**src/rtl/rs_scheduler.sv**
```systemverilog
// Reservation-station scheduler: lowest-free allocation, round-robin issue grant
// held under valid/ready, clear strobes. Optional macro RS_SAME_CYCLE_REUSE_EN.
module rs_scheduler #(
    parameter int unsigned RS_SIZE = 8
) (
    input  logic                         clock,
    input  logic                         reset,
    input  logic [RS_SIZE-1:0]           busy_in,
    input  logic [RS_SIZE-1:0]           ready_in,
    input  logic                         dispatch_valid,
    input  logic                         fu_ready,
    input  logic                         squash,
    output logic [RS_SIZE-1:0]           wr_en,
    output logic [RS_SIZE-1:0]           clear,
    output logic                         dispatch_stall,
    output logic                         rs_full,
    output logic [$clog2(RS_SIZE+1)-1:0] free_count,
    output logic                         iss_valid,
    output logic [$clog2(RS_SIZE)-1:0]   iss_idx
);

    localparam int unsigned IDX_W = $clog2(RS_SIZE);
    localparam int unsigned CNT_W = $clog2(RS_SIZE + 1);

    logic [IDX_W-1:0]   rr_ptr;
    logic               valid_n;
    logic [IDX_W-1:0]   idx_n;
    logic [IDX_W-1:0]   ptr_n;
    logic               fire;
    logic [RS_SIZE-1:0] issue_oh;
    logic [RS_SIZE-1:0] free;
    logic [RS_SIZE-1:0] cand;
    logic               found;
    logic [IDX_W-1:0]   pick;
    logic [IDX_W-1:0]   probe;
    logic [CNT_W-1:0]   cnt;

    assign fire     = iss_valid && fu_ready && !squash;
    assign issue_oh = RS_SIZE'(1) << iss_idx;

    // Clear strobes; reset masks them so a dropped grant never clears its entry
    always_comb begin
        clear = '0;
        if (reset) begin
            if (squash)
                clear = busy_in;
            else if (fire)
                clear = issue_oh;
        end
    end

    always_comb begin
`ifdef RS_SAME_CYCLE_REUSE_EN
        free = ~busy_in | clear;
`else
        free = ~busy_in;
`endif
    end

    always_comb begin
        cnt = '0;
        for (int unsigned i = 0; i < RS_SIZE; i++)
            cnt = cnt + CNT_W'(free[i]);
    end

    // Allocation: isolate lowest set bit of the free vector
    always_comb begin
        wr_en = '0;
        if (reset && dispatch_valid && !squash)
            wr_en = free & (~free + RS_SIZE'(1));
        free_count     = cnt;
        rs_full        = (cnt == '0);
        dispatch_stall = dispatch_valid && (free == '0);
    end

    // Round-robin search starting at rr_ptr; the held grant is never re-picked
    always_comb begin
        cand  = busy_in & ready_in & ~(iss_valid ? issue_oh : '0);
        found = 1'b0;
        pick  = '0;
        probe = '0;
        for (int unsigned k = 0; k < RS_SIZE; k++) begin
            probe = rr_ptr + IDX_W'(k);
            if (!found && cand[probe]) begin
                found = 1'b1;
                pick  = probe;
            end
        end
    end

    always_comb begin
        valid_n = iss_valid;
        idx_n   = iss_idx;
        ptr_n   = rr_ptr;
        if (squash) begin
            valid_n = 1'b0;
            idx_n   = '0;
            ptr_n   = '0;
        end else if (!iss_valid || fire) begin
            if (found) begin
                valid_n = 1'b1;
                idx_n   = pick;
                ptr_n   = pick + IDX_W'(1);
            end else begin
                valid_n = 1'b0;
            end
        end
    end

    always_ff @(posedge clock or negedge reset) begin
        if (!reset) begin
            iss_valid <= 1'b0;
            iss_idx   <= '0;
            rr_ptr    <= '0;
        end else begin
            iss_valid <= valid_n;
            iss_idx   <= idx_n;
            rr_ptr    <= ptr_n;
        end
    end

endmodule

```
**config.mk**
```make
export PLATFORM = asap7
export DESIGN_NAME = rs_scheduler
export DESIGN_NICKNAME = d
export VERILOG_FILES = /design/src/rtl/rs_scheduler.sv
export SDC_FILE = /design/constraint.sdc
export NUM_CORES = 1
export LEC_CHECK = 0
export ABC_CLOCK_PERIOD_IN_PS = 370
export BUFFER_PORTS_ARGS = -buffer_cell BUFx2_ASAP7_75t_R
export CAP_MARGIN = 20
export CORE_ASPECT_RATIO = 1.25
export CORE_MARGIN = 1.5
export CORE_UTILIZATION = 35
export CORNER = BC
export DETAILED_ROUTE_END_ITERATION = 16
export MAX_ROUTING_LAYER = M5
export SLEW_MARGIN = 40
export SYNTH_ARGS = -nofsm -noshare
export SYNTH_HDL_FRONTEND = slang
export SYNTH_SLANG_ARGS = --single-unit
```
**constraint.sdc**
```tcl
# times in ps, capacitances in fF
create_clock -name clock -period 370 [get_ports clock]
set_input_delay 74 -clock clock [delete_from_list [all_inputs] [get_ports clock]]
set_output_delay 74 -clock clock [all_outputs]
set_load 1 [all_outputs]
```
==> results of run 1 <==
-- cells in the final DEF (no fill, tap or decap), drive strengths merged --
master	instances
AOI22	6
OAI21	6
AOI221	5
NAND2	13
OA31	3
AND5	3
AND4	6
XNOR2	6
NOR3	3
AO31	2
AO22	7
AND3	20
OR2	6
NAND3	2
MAJ	1
NOR2	8
XOR2	2
OA21	4
OAI22	3
OA22	1
FA	3
OR4	5
AND2	24
OR3	8
AO32	20
INV	22
AO33	2
BUF	78
AO211	3
AOI211	2
AOI21	2
TIEHI	7
AO221	6
AO21	4
DFFASRHQN	7
OA211	4
-- cell families (layout without fill, tap and decap cells) --
kind of cell / Yosys count / after routing / share of synthesized area
compound gates: 80 / 80 / 0.407
xor+xnor: 8 / 8 / 0.0463
fa+ha+maj: 4 / 4 / 0.0269
buf+inv: 38 / 100 / 0.0890
flops: 7 / 7 / 0.0958
other cells: 1 / 7 / 0.00158
simple gates: 98 / 98 / 0.333
-- critical path: cells and delay by family --
kind                       cells  cell delay, ps
buffers and inverters          3              28
xor gates and xnor gates       2              46
and+or+nand+nor                1              24
adders and majority gates      3             154
-- repair_timing --
action,4_1_cts,5_1_grt
pin swaps,7,5
endpoints found under the setup margin,4,4
resized for setup,16,0
setup buffers,2,0
-- layer usage --
| layer | routed length, um | track usage | vias to the layer above |
|---|---|---|---|
| M3 | 383 | 0.137 | 164 |
| M1 | - | - | 1035 |
| M5 | 25 | 0.0123 | 0 |
| M7 | 0 | - | - |
| M2 | 267 | 0.128 | 1396 |
| M4 | 64 | 0.0248 | 23 |
| M6 | 0 | - | 0 |
-- report_power, final --
group | leakage [nW] | internal [W] | switching (W)
Clock | 0.174 | 0.0000142 | 0.0000104
Sequential | 0.758 | 0.0000367 | 0.0000190
Combinational | 20.7 | 0.000278 | 0.000287
Total | 21.7 | 0.000329 | 0.000316
-- stage by stage --
step | utilization | hold slack, ps
detailed placement | 0.448 | 61.2
CTS | 0.461 | 49.9
global placement | 0.448 | 60.3
global route | 0.461 | 49.3
floorplan | - | 49.9
finish | 0.461 | 49.7
-- sequential cells by signal (all words and copies together) (netlist names) --
signal and cells:
iss_valid 1, iss_idx 3, rr_ptr 3
-- final cells by class --
type	count	area share
tap	72	0.0591
multi-input combinational	190	0.634
inverter	22	0.0361
clock buffer	4	0.00821
tie	7	0.00862
timing repair buffer	74	0.179
sequential	7	0.0747
-- how the worst min path moves through the flow --
stage               startpoint    endpoint  slack, ps  depth (start not counted)
finish                   reset  iss_idx[2]         50                          1
global route             reset  iss_idx[2]         49                          1
detailed placement   rr_ptr[2]   rr_ptr[2]         61                          2
CTS                      reset  iss_idx[2]         50                          1
floorplan           iss_idx[0]  iss_idx[0]         50                          2
global placement     rr_ptr[2]   rr_ptr[2]         60                          2
==> metrics.txt, run 1 <==
Max FO, Critical Path=4; Worst-path clk slew=11 ps; setup TNS=-83.5 ps; RSZ-0062 raised after global routing=yes; Yosys reg bits=7; Layout Nets=329; ANT nets after route=0; max cap viols=0; GRT Overall Usage=0.0817; DRC=0; fmax=2.49 GHz; starting density of the core=0.359; Wirelength per Cell=between 1.5 and 2 um; top-count cell post-synth=AND2x2; most used cell, CP=FAx1; Peak supply drop=approximately 4600 uV; CTS Hold Bufs=0; Crit. End Element=output port; RR Startpoint=rr_ptr[1]; Final Instance Area=~36 sq um; Critical path origin=busy_in[0]; I/O pin count=47; Setup WS pre-CTS=-44.0 ps; Reg-to-Reg End=rr_ptr[1]; clk sinks=7; Die X=between 10 and 15 um; first-pass GRT wire length=around 1200 um; Buffers on Ports=46; Slew Limit Fails=0; Slew @ Worst Pin=slightly above 70 ps; H-Tree Depth=1; total grt overflow=0; # diodes=0; status=complete, but fails checks; Synth top area share=0.0958; HPWL after DPL=about 620 um; Multi-input gate area=about 23 sq um; Critical Path Start Type=primary input; worst rel slew slack=0.773; reg2reg setup slack=24 ps; Post-Route WL=around 740 um; dpl cell area=about 35 sq um; Seq. cell area=2.65 sq um; fin cells=about 380; final hold violation count=0; fin worst setup slack=-31.0 ps; routed vias/inst=around 7; register area share after synthesis=0.0958; cell taking the most area after synthesis=DFFASRHQNx1; gate count after technology mapping=236; Crit Path Class=in2out; unique cell type count in the Yosys netlist=45; Critical Path Max Stage Delay=about 54 ps; area of the core=77.2 sq um; critical path's slowest cell=FAx1; end of the critical path=free_count[1]; Inst Count DP=370; failing checks=negative setup slack; TritonCTS Buffers=3; count of final setup violators=4; Min-Delay Path Class=in2async; P_leak=21.7 nW; synth-to-layout area growth=28.3%; syn avg cell area=roughly 0.12 sq um; Final Skew=1.15 ps; Iter 0 DRT Violations=65; largest net degree at the start of global routing=22; synth cell count leaders=24 x AND2x2, 20 x AND3x1, 19 x AO32x1, 19 x INVx1, 13 x NAND2x1; CTS tree=built; PD cells=around 18000 nW/um^2; die area=142 sq um; largest cells by area after synthesis=DFFASRHQNx1 9.6%, AO32x1 8.0%, AND2x2 7.6%, AND3x1 6.3%, NAND2x1 4.1%; share of cells above drive strength 1=0.487; Clock Latency Late Sink=~27 ps; WP data arrival=327 ps; synth warn=1; post-layout min period=401 ps; Die Height=around 13 um; Synth Flop Type=DFFASRHQNx1; via count=~2600; FF-to-FF path depth=10; Final GP Congestion=around 0.63; vias in the first global route=around 2500; crit-path cells=BUFx12f -> INVx8 -> FAx1 -> FAx1 -> FAx1 -> OR2x2 -> XNOR2x2 -> XNOR2x2 -> BUFx3; Fillers=approximately 460; row count=36; First-pass DRT Iterations=3; Final Power=between 0.0006 and 0.0007 W; critical path required time=around 300 ps; Netlist Area Pre-Place=between 20 and 30 sq um; ys async rst share=1.00; Tcrit/Tclk final=1.08; Root Buffer Master=BUFx2; CTS Buffer Depth=2
Power figures use the tool's default switching activity.
==> inputs of run 2 (changes only) <==
--- a/config.mk
+++ b/config.mk
@@ -8,12 +8,15 @@
 export ABC_CLOCK_PERIOD_IN_PS = 370
 export BUFFER_PORTS_ARGS = -buffer_cell BUFx2_ASAP7_75t_R
 export CAP_MARGIN = 20
+export CELL_PAD_IN_SITES_DETAIL_PLACEMENT = 1
+export CELL_PAD_IN_SITES_GLOBAL_PLACEMENT = 2
 export CORE_ASPECT_RATIO = 1.25
 export CORE_MARGIN = 1.5
-export CORE_UTILIZATION = 35
+export CORE_UTILIZATION = 31
 export CORNER = BC
 export DETAILED_ROUTE_END_ITERATION = 16
 export MAX_ROUTING_LAYER = M5
+export PLACE_DENSITY_LB_ADDON = 0.1
 export SLEW_MARGIN = 40
 export SYNTH_ARGS = -nofsm -noshare
 export SYNTH_HDL_FRONTEND = slang
==> metrics.txt, run 2 (synthesized netlist as in run 1, its figures left out) <==
Flop pwr share=0.082 (-0.004); synth-to-layout area growth=29.2%; I/O pin count=47 (unchanged); critical path's slowest cell=FAx1; M3 usage=0.161 (+0.0236); routed vias/inst=6.94 (-0.29%); starting density of the core=0.320 (-0.0385); via count=2652 (+1.3%); Crit Path Class=in2out; Post-Route WL=862 um (+16%); FF-to-FF path depth=11 (+1); Slew Limit Fails=0 (unchanged); # diodes=0 (unchanged); reg2reg setup slack=19 ps (-5 ps); Root Buffer Master=BUFx2; most used cell, CP=FAx1; First-pass DRT Iterations=4 (+1); post-layout min period=400 ps (-0.516 ps); Min-Delay Path Class=in2async; most frequent cells in the layout=43 x BUFx2, 34 x BUFx3, 24 x AND2x2; P_leak=21.8 nW (+0.43%); M2 GRT Util=0.116 (-0.0121); Internal=0.000337 W (+2.7%); Die Height=13.6 um (+4.8%); Die X=11.5 um (+4.5%); CTS tree=built; first-pass GRT wire length=1330 um (+12%); Critical Path Max Stage Delay=55 ps (about the same); Final Skew=1.39 ps (+0.239 ps); Clock power frac=0.037 (about the same); Critical Path Start Type=primary input; max cap viols=0 (unchanged); Iter 0 DRT Violations=103 (+58%); die area=155 sq um (+9.6%); status=complete, but fails checks; CTS Buffer Depth=2 (unchanged); worst rel slew slack=0.790 (+0.0171); fin worst setup slack=-30.5 ps (+0.516 ps); GR Layer Usage M4=0.0257 (+0.000961); CTS Hold Bufs=0 (unchanged); Worst-path clk slew=11 ps (about the same); DRC=0 (unchanged); Slew @ Worst Pin=67.3 ps (-5.46 ps); Layout Nets=331 (+0.61%); Reg-to-Reg End=rr_ptr[1]; Final GP Congestion=0.577 (-8.7%); TritonCTS Buffers=3 (unchanged); Switching Power=0.000324 W (+2.4%); Final Instance Area=35.8 sq um (+0.66%); combinational power share=0.880 (+0.004); largest net degree at the start of global routing=23 (+4.5%); Buffers on Ports=46 (unchanged); Final Power=0.000661 W (+2.5%); Regs by FF count=iss_idx x3, rr_ptr x3, iss_valid x1; H-Tree Depth=1 (unchanged); row count=38 (+5.6%); critical path required time=296 ps (about the same); Tcrit/Tclk final=1.08 (-0.00139); RSZ-0062 raised after global routing=yes; WP data arrival=326 ps (about the same); area of the core=86.4 sq um (+12%); clk sinks=7 (unchanged); vias in the first global route=2602 (+5.3%); Peak supply drop=4580 uV (-0.88%); share of cells above drive strength 1=0.490 (+0.00335); crit-path cells=BUFx12f -> INVx5 -> FAx1 -> FAx1 -> FAx1 -> OR2x2 -> XNOR2x2 -> XNOR2x2 -> BUFx3; total grt overflow=0 (unchanged); ANT nets after route=0 (unchanged); final hold violation count=0 (unchanged); GRT Overall Usage=0.0856 (+0.00394); Clock Latency Late Sink=27 ps (about the same); Crit. End Element=output port; failing checks=negative setup slack; dpl cell area=34.9 sq um (+0.93%); HPWL after DPL=747 um (+20%); fmax=2.50 GHz (+0.13%); PD cells=18500 nW/um^2 (+1.9%); Max FO, Critical Path=4 (unchanged); gr busiest metal=M3; RR Startpoint=rr_ptr[1]; count of final setup violators=3 (-1); Wirelength per Cell=2.26 um (+15%); switch share=0.490 (-0.000602); commonest non-fill, non-tap cell in the layout=BUFx2
-- run 2: critical path, delay by kind of cell --
kind	cells	cell delay, ps
XOR/XNOR	2	46
adder cells (fa/ha/maj)	3	151
buffers and inverters	3	27
AND/OR/NAND/NOR	1	26
-- run 2: power by group through the flow --
stage	clock network, W	registers (W)	logic (W)
floorplan	0	0.0000431	0.000472
global route	0.0000260	0.0000559	0.000607
CTS	0.0000248	0.0000552	0.000584
detailed placement	0	0.0000557	0.000577
global placement	0	0.0000555	0.000576
finish	0.0000246	0.0000544	0.000582
-- run 2: what timing repair did --
action | 4_1_cts | 5_1_grt
pin swaps | 7 | 1
setup buffers | 2 | 1
setup endpoints to repair | 4 | 4
endpoints found under the hold margin | 0 | 0
gates cloned | 0 | 0
gates resized for setup | 16 | 0
-- run 2: layer usage --
layer / vias to the layer above / wire length (um)
M5: 0 / 24
M7: - / 0
M3: 129 / 474
M2: 1463 / 294
M1: 1039 / -
M4: 21 / 68
M6: 0 / 0
-- run 2: worst max-delay path by stage --
stage	startpoint	cells after the start	end
after detailed placement	busy_in[0]	9	free_count[1]
after global placement	busy_in[0]	9	free_count[1]
after global routing	busy_in[1]	10	free_count[2]
after floorplan	busy_in[0]	7	free_count[1]
after CTS	busy_in[1]	9	free_count[1]
final	busy_in[1]	9	free_count[1]
-- run 2: final cells by class --
type / instances / area [sq um]
tie: 7 / 0.306
inverter: 22 / 1.28
tap: 76 / 2.22
fill: 603 / 50.7
sequential: 7 / 2.65
clock buffer: 4 / 0.292
timing repair buffer: 76 / 6.49
multi-input combinational: 190 / 22.5
-- run 2: metrics by stage --
stage	utilization	hold WS [ps]	setup TNS, ps	worst slack [ps]	cells
final	0.414	49.6	-80.5	-30.5	382
after floorplan	-	49.9	-21.7	-11.7	242
after global placement	0.403	60.5	-130	-42.5	377
after global routing	0.414	50.1	-140	-45.6	382
after CTS	0.414	49.8	-112	-38.4	382
after detailed placement	0.403	60.9	-145	-45.9	377
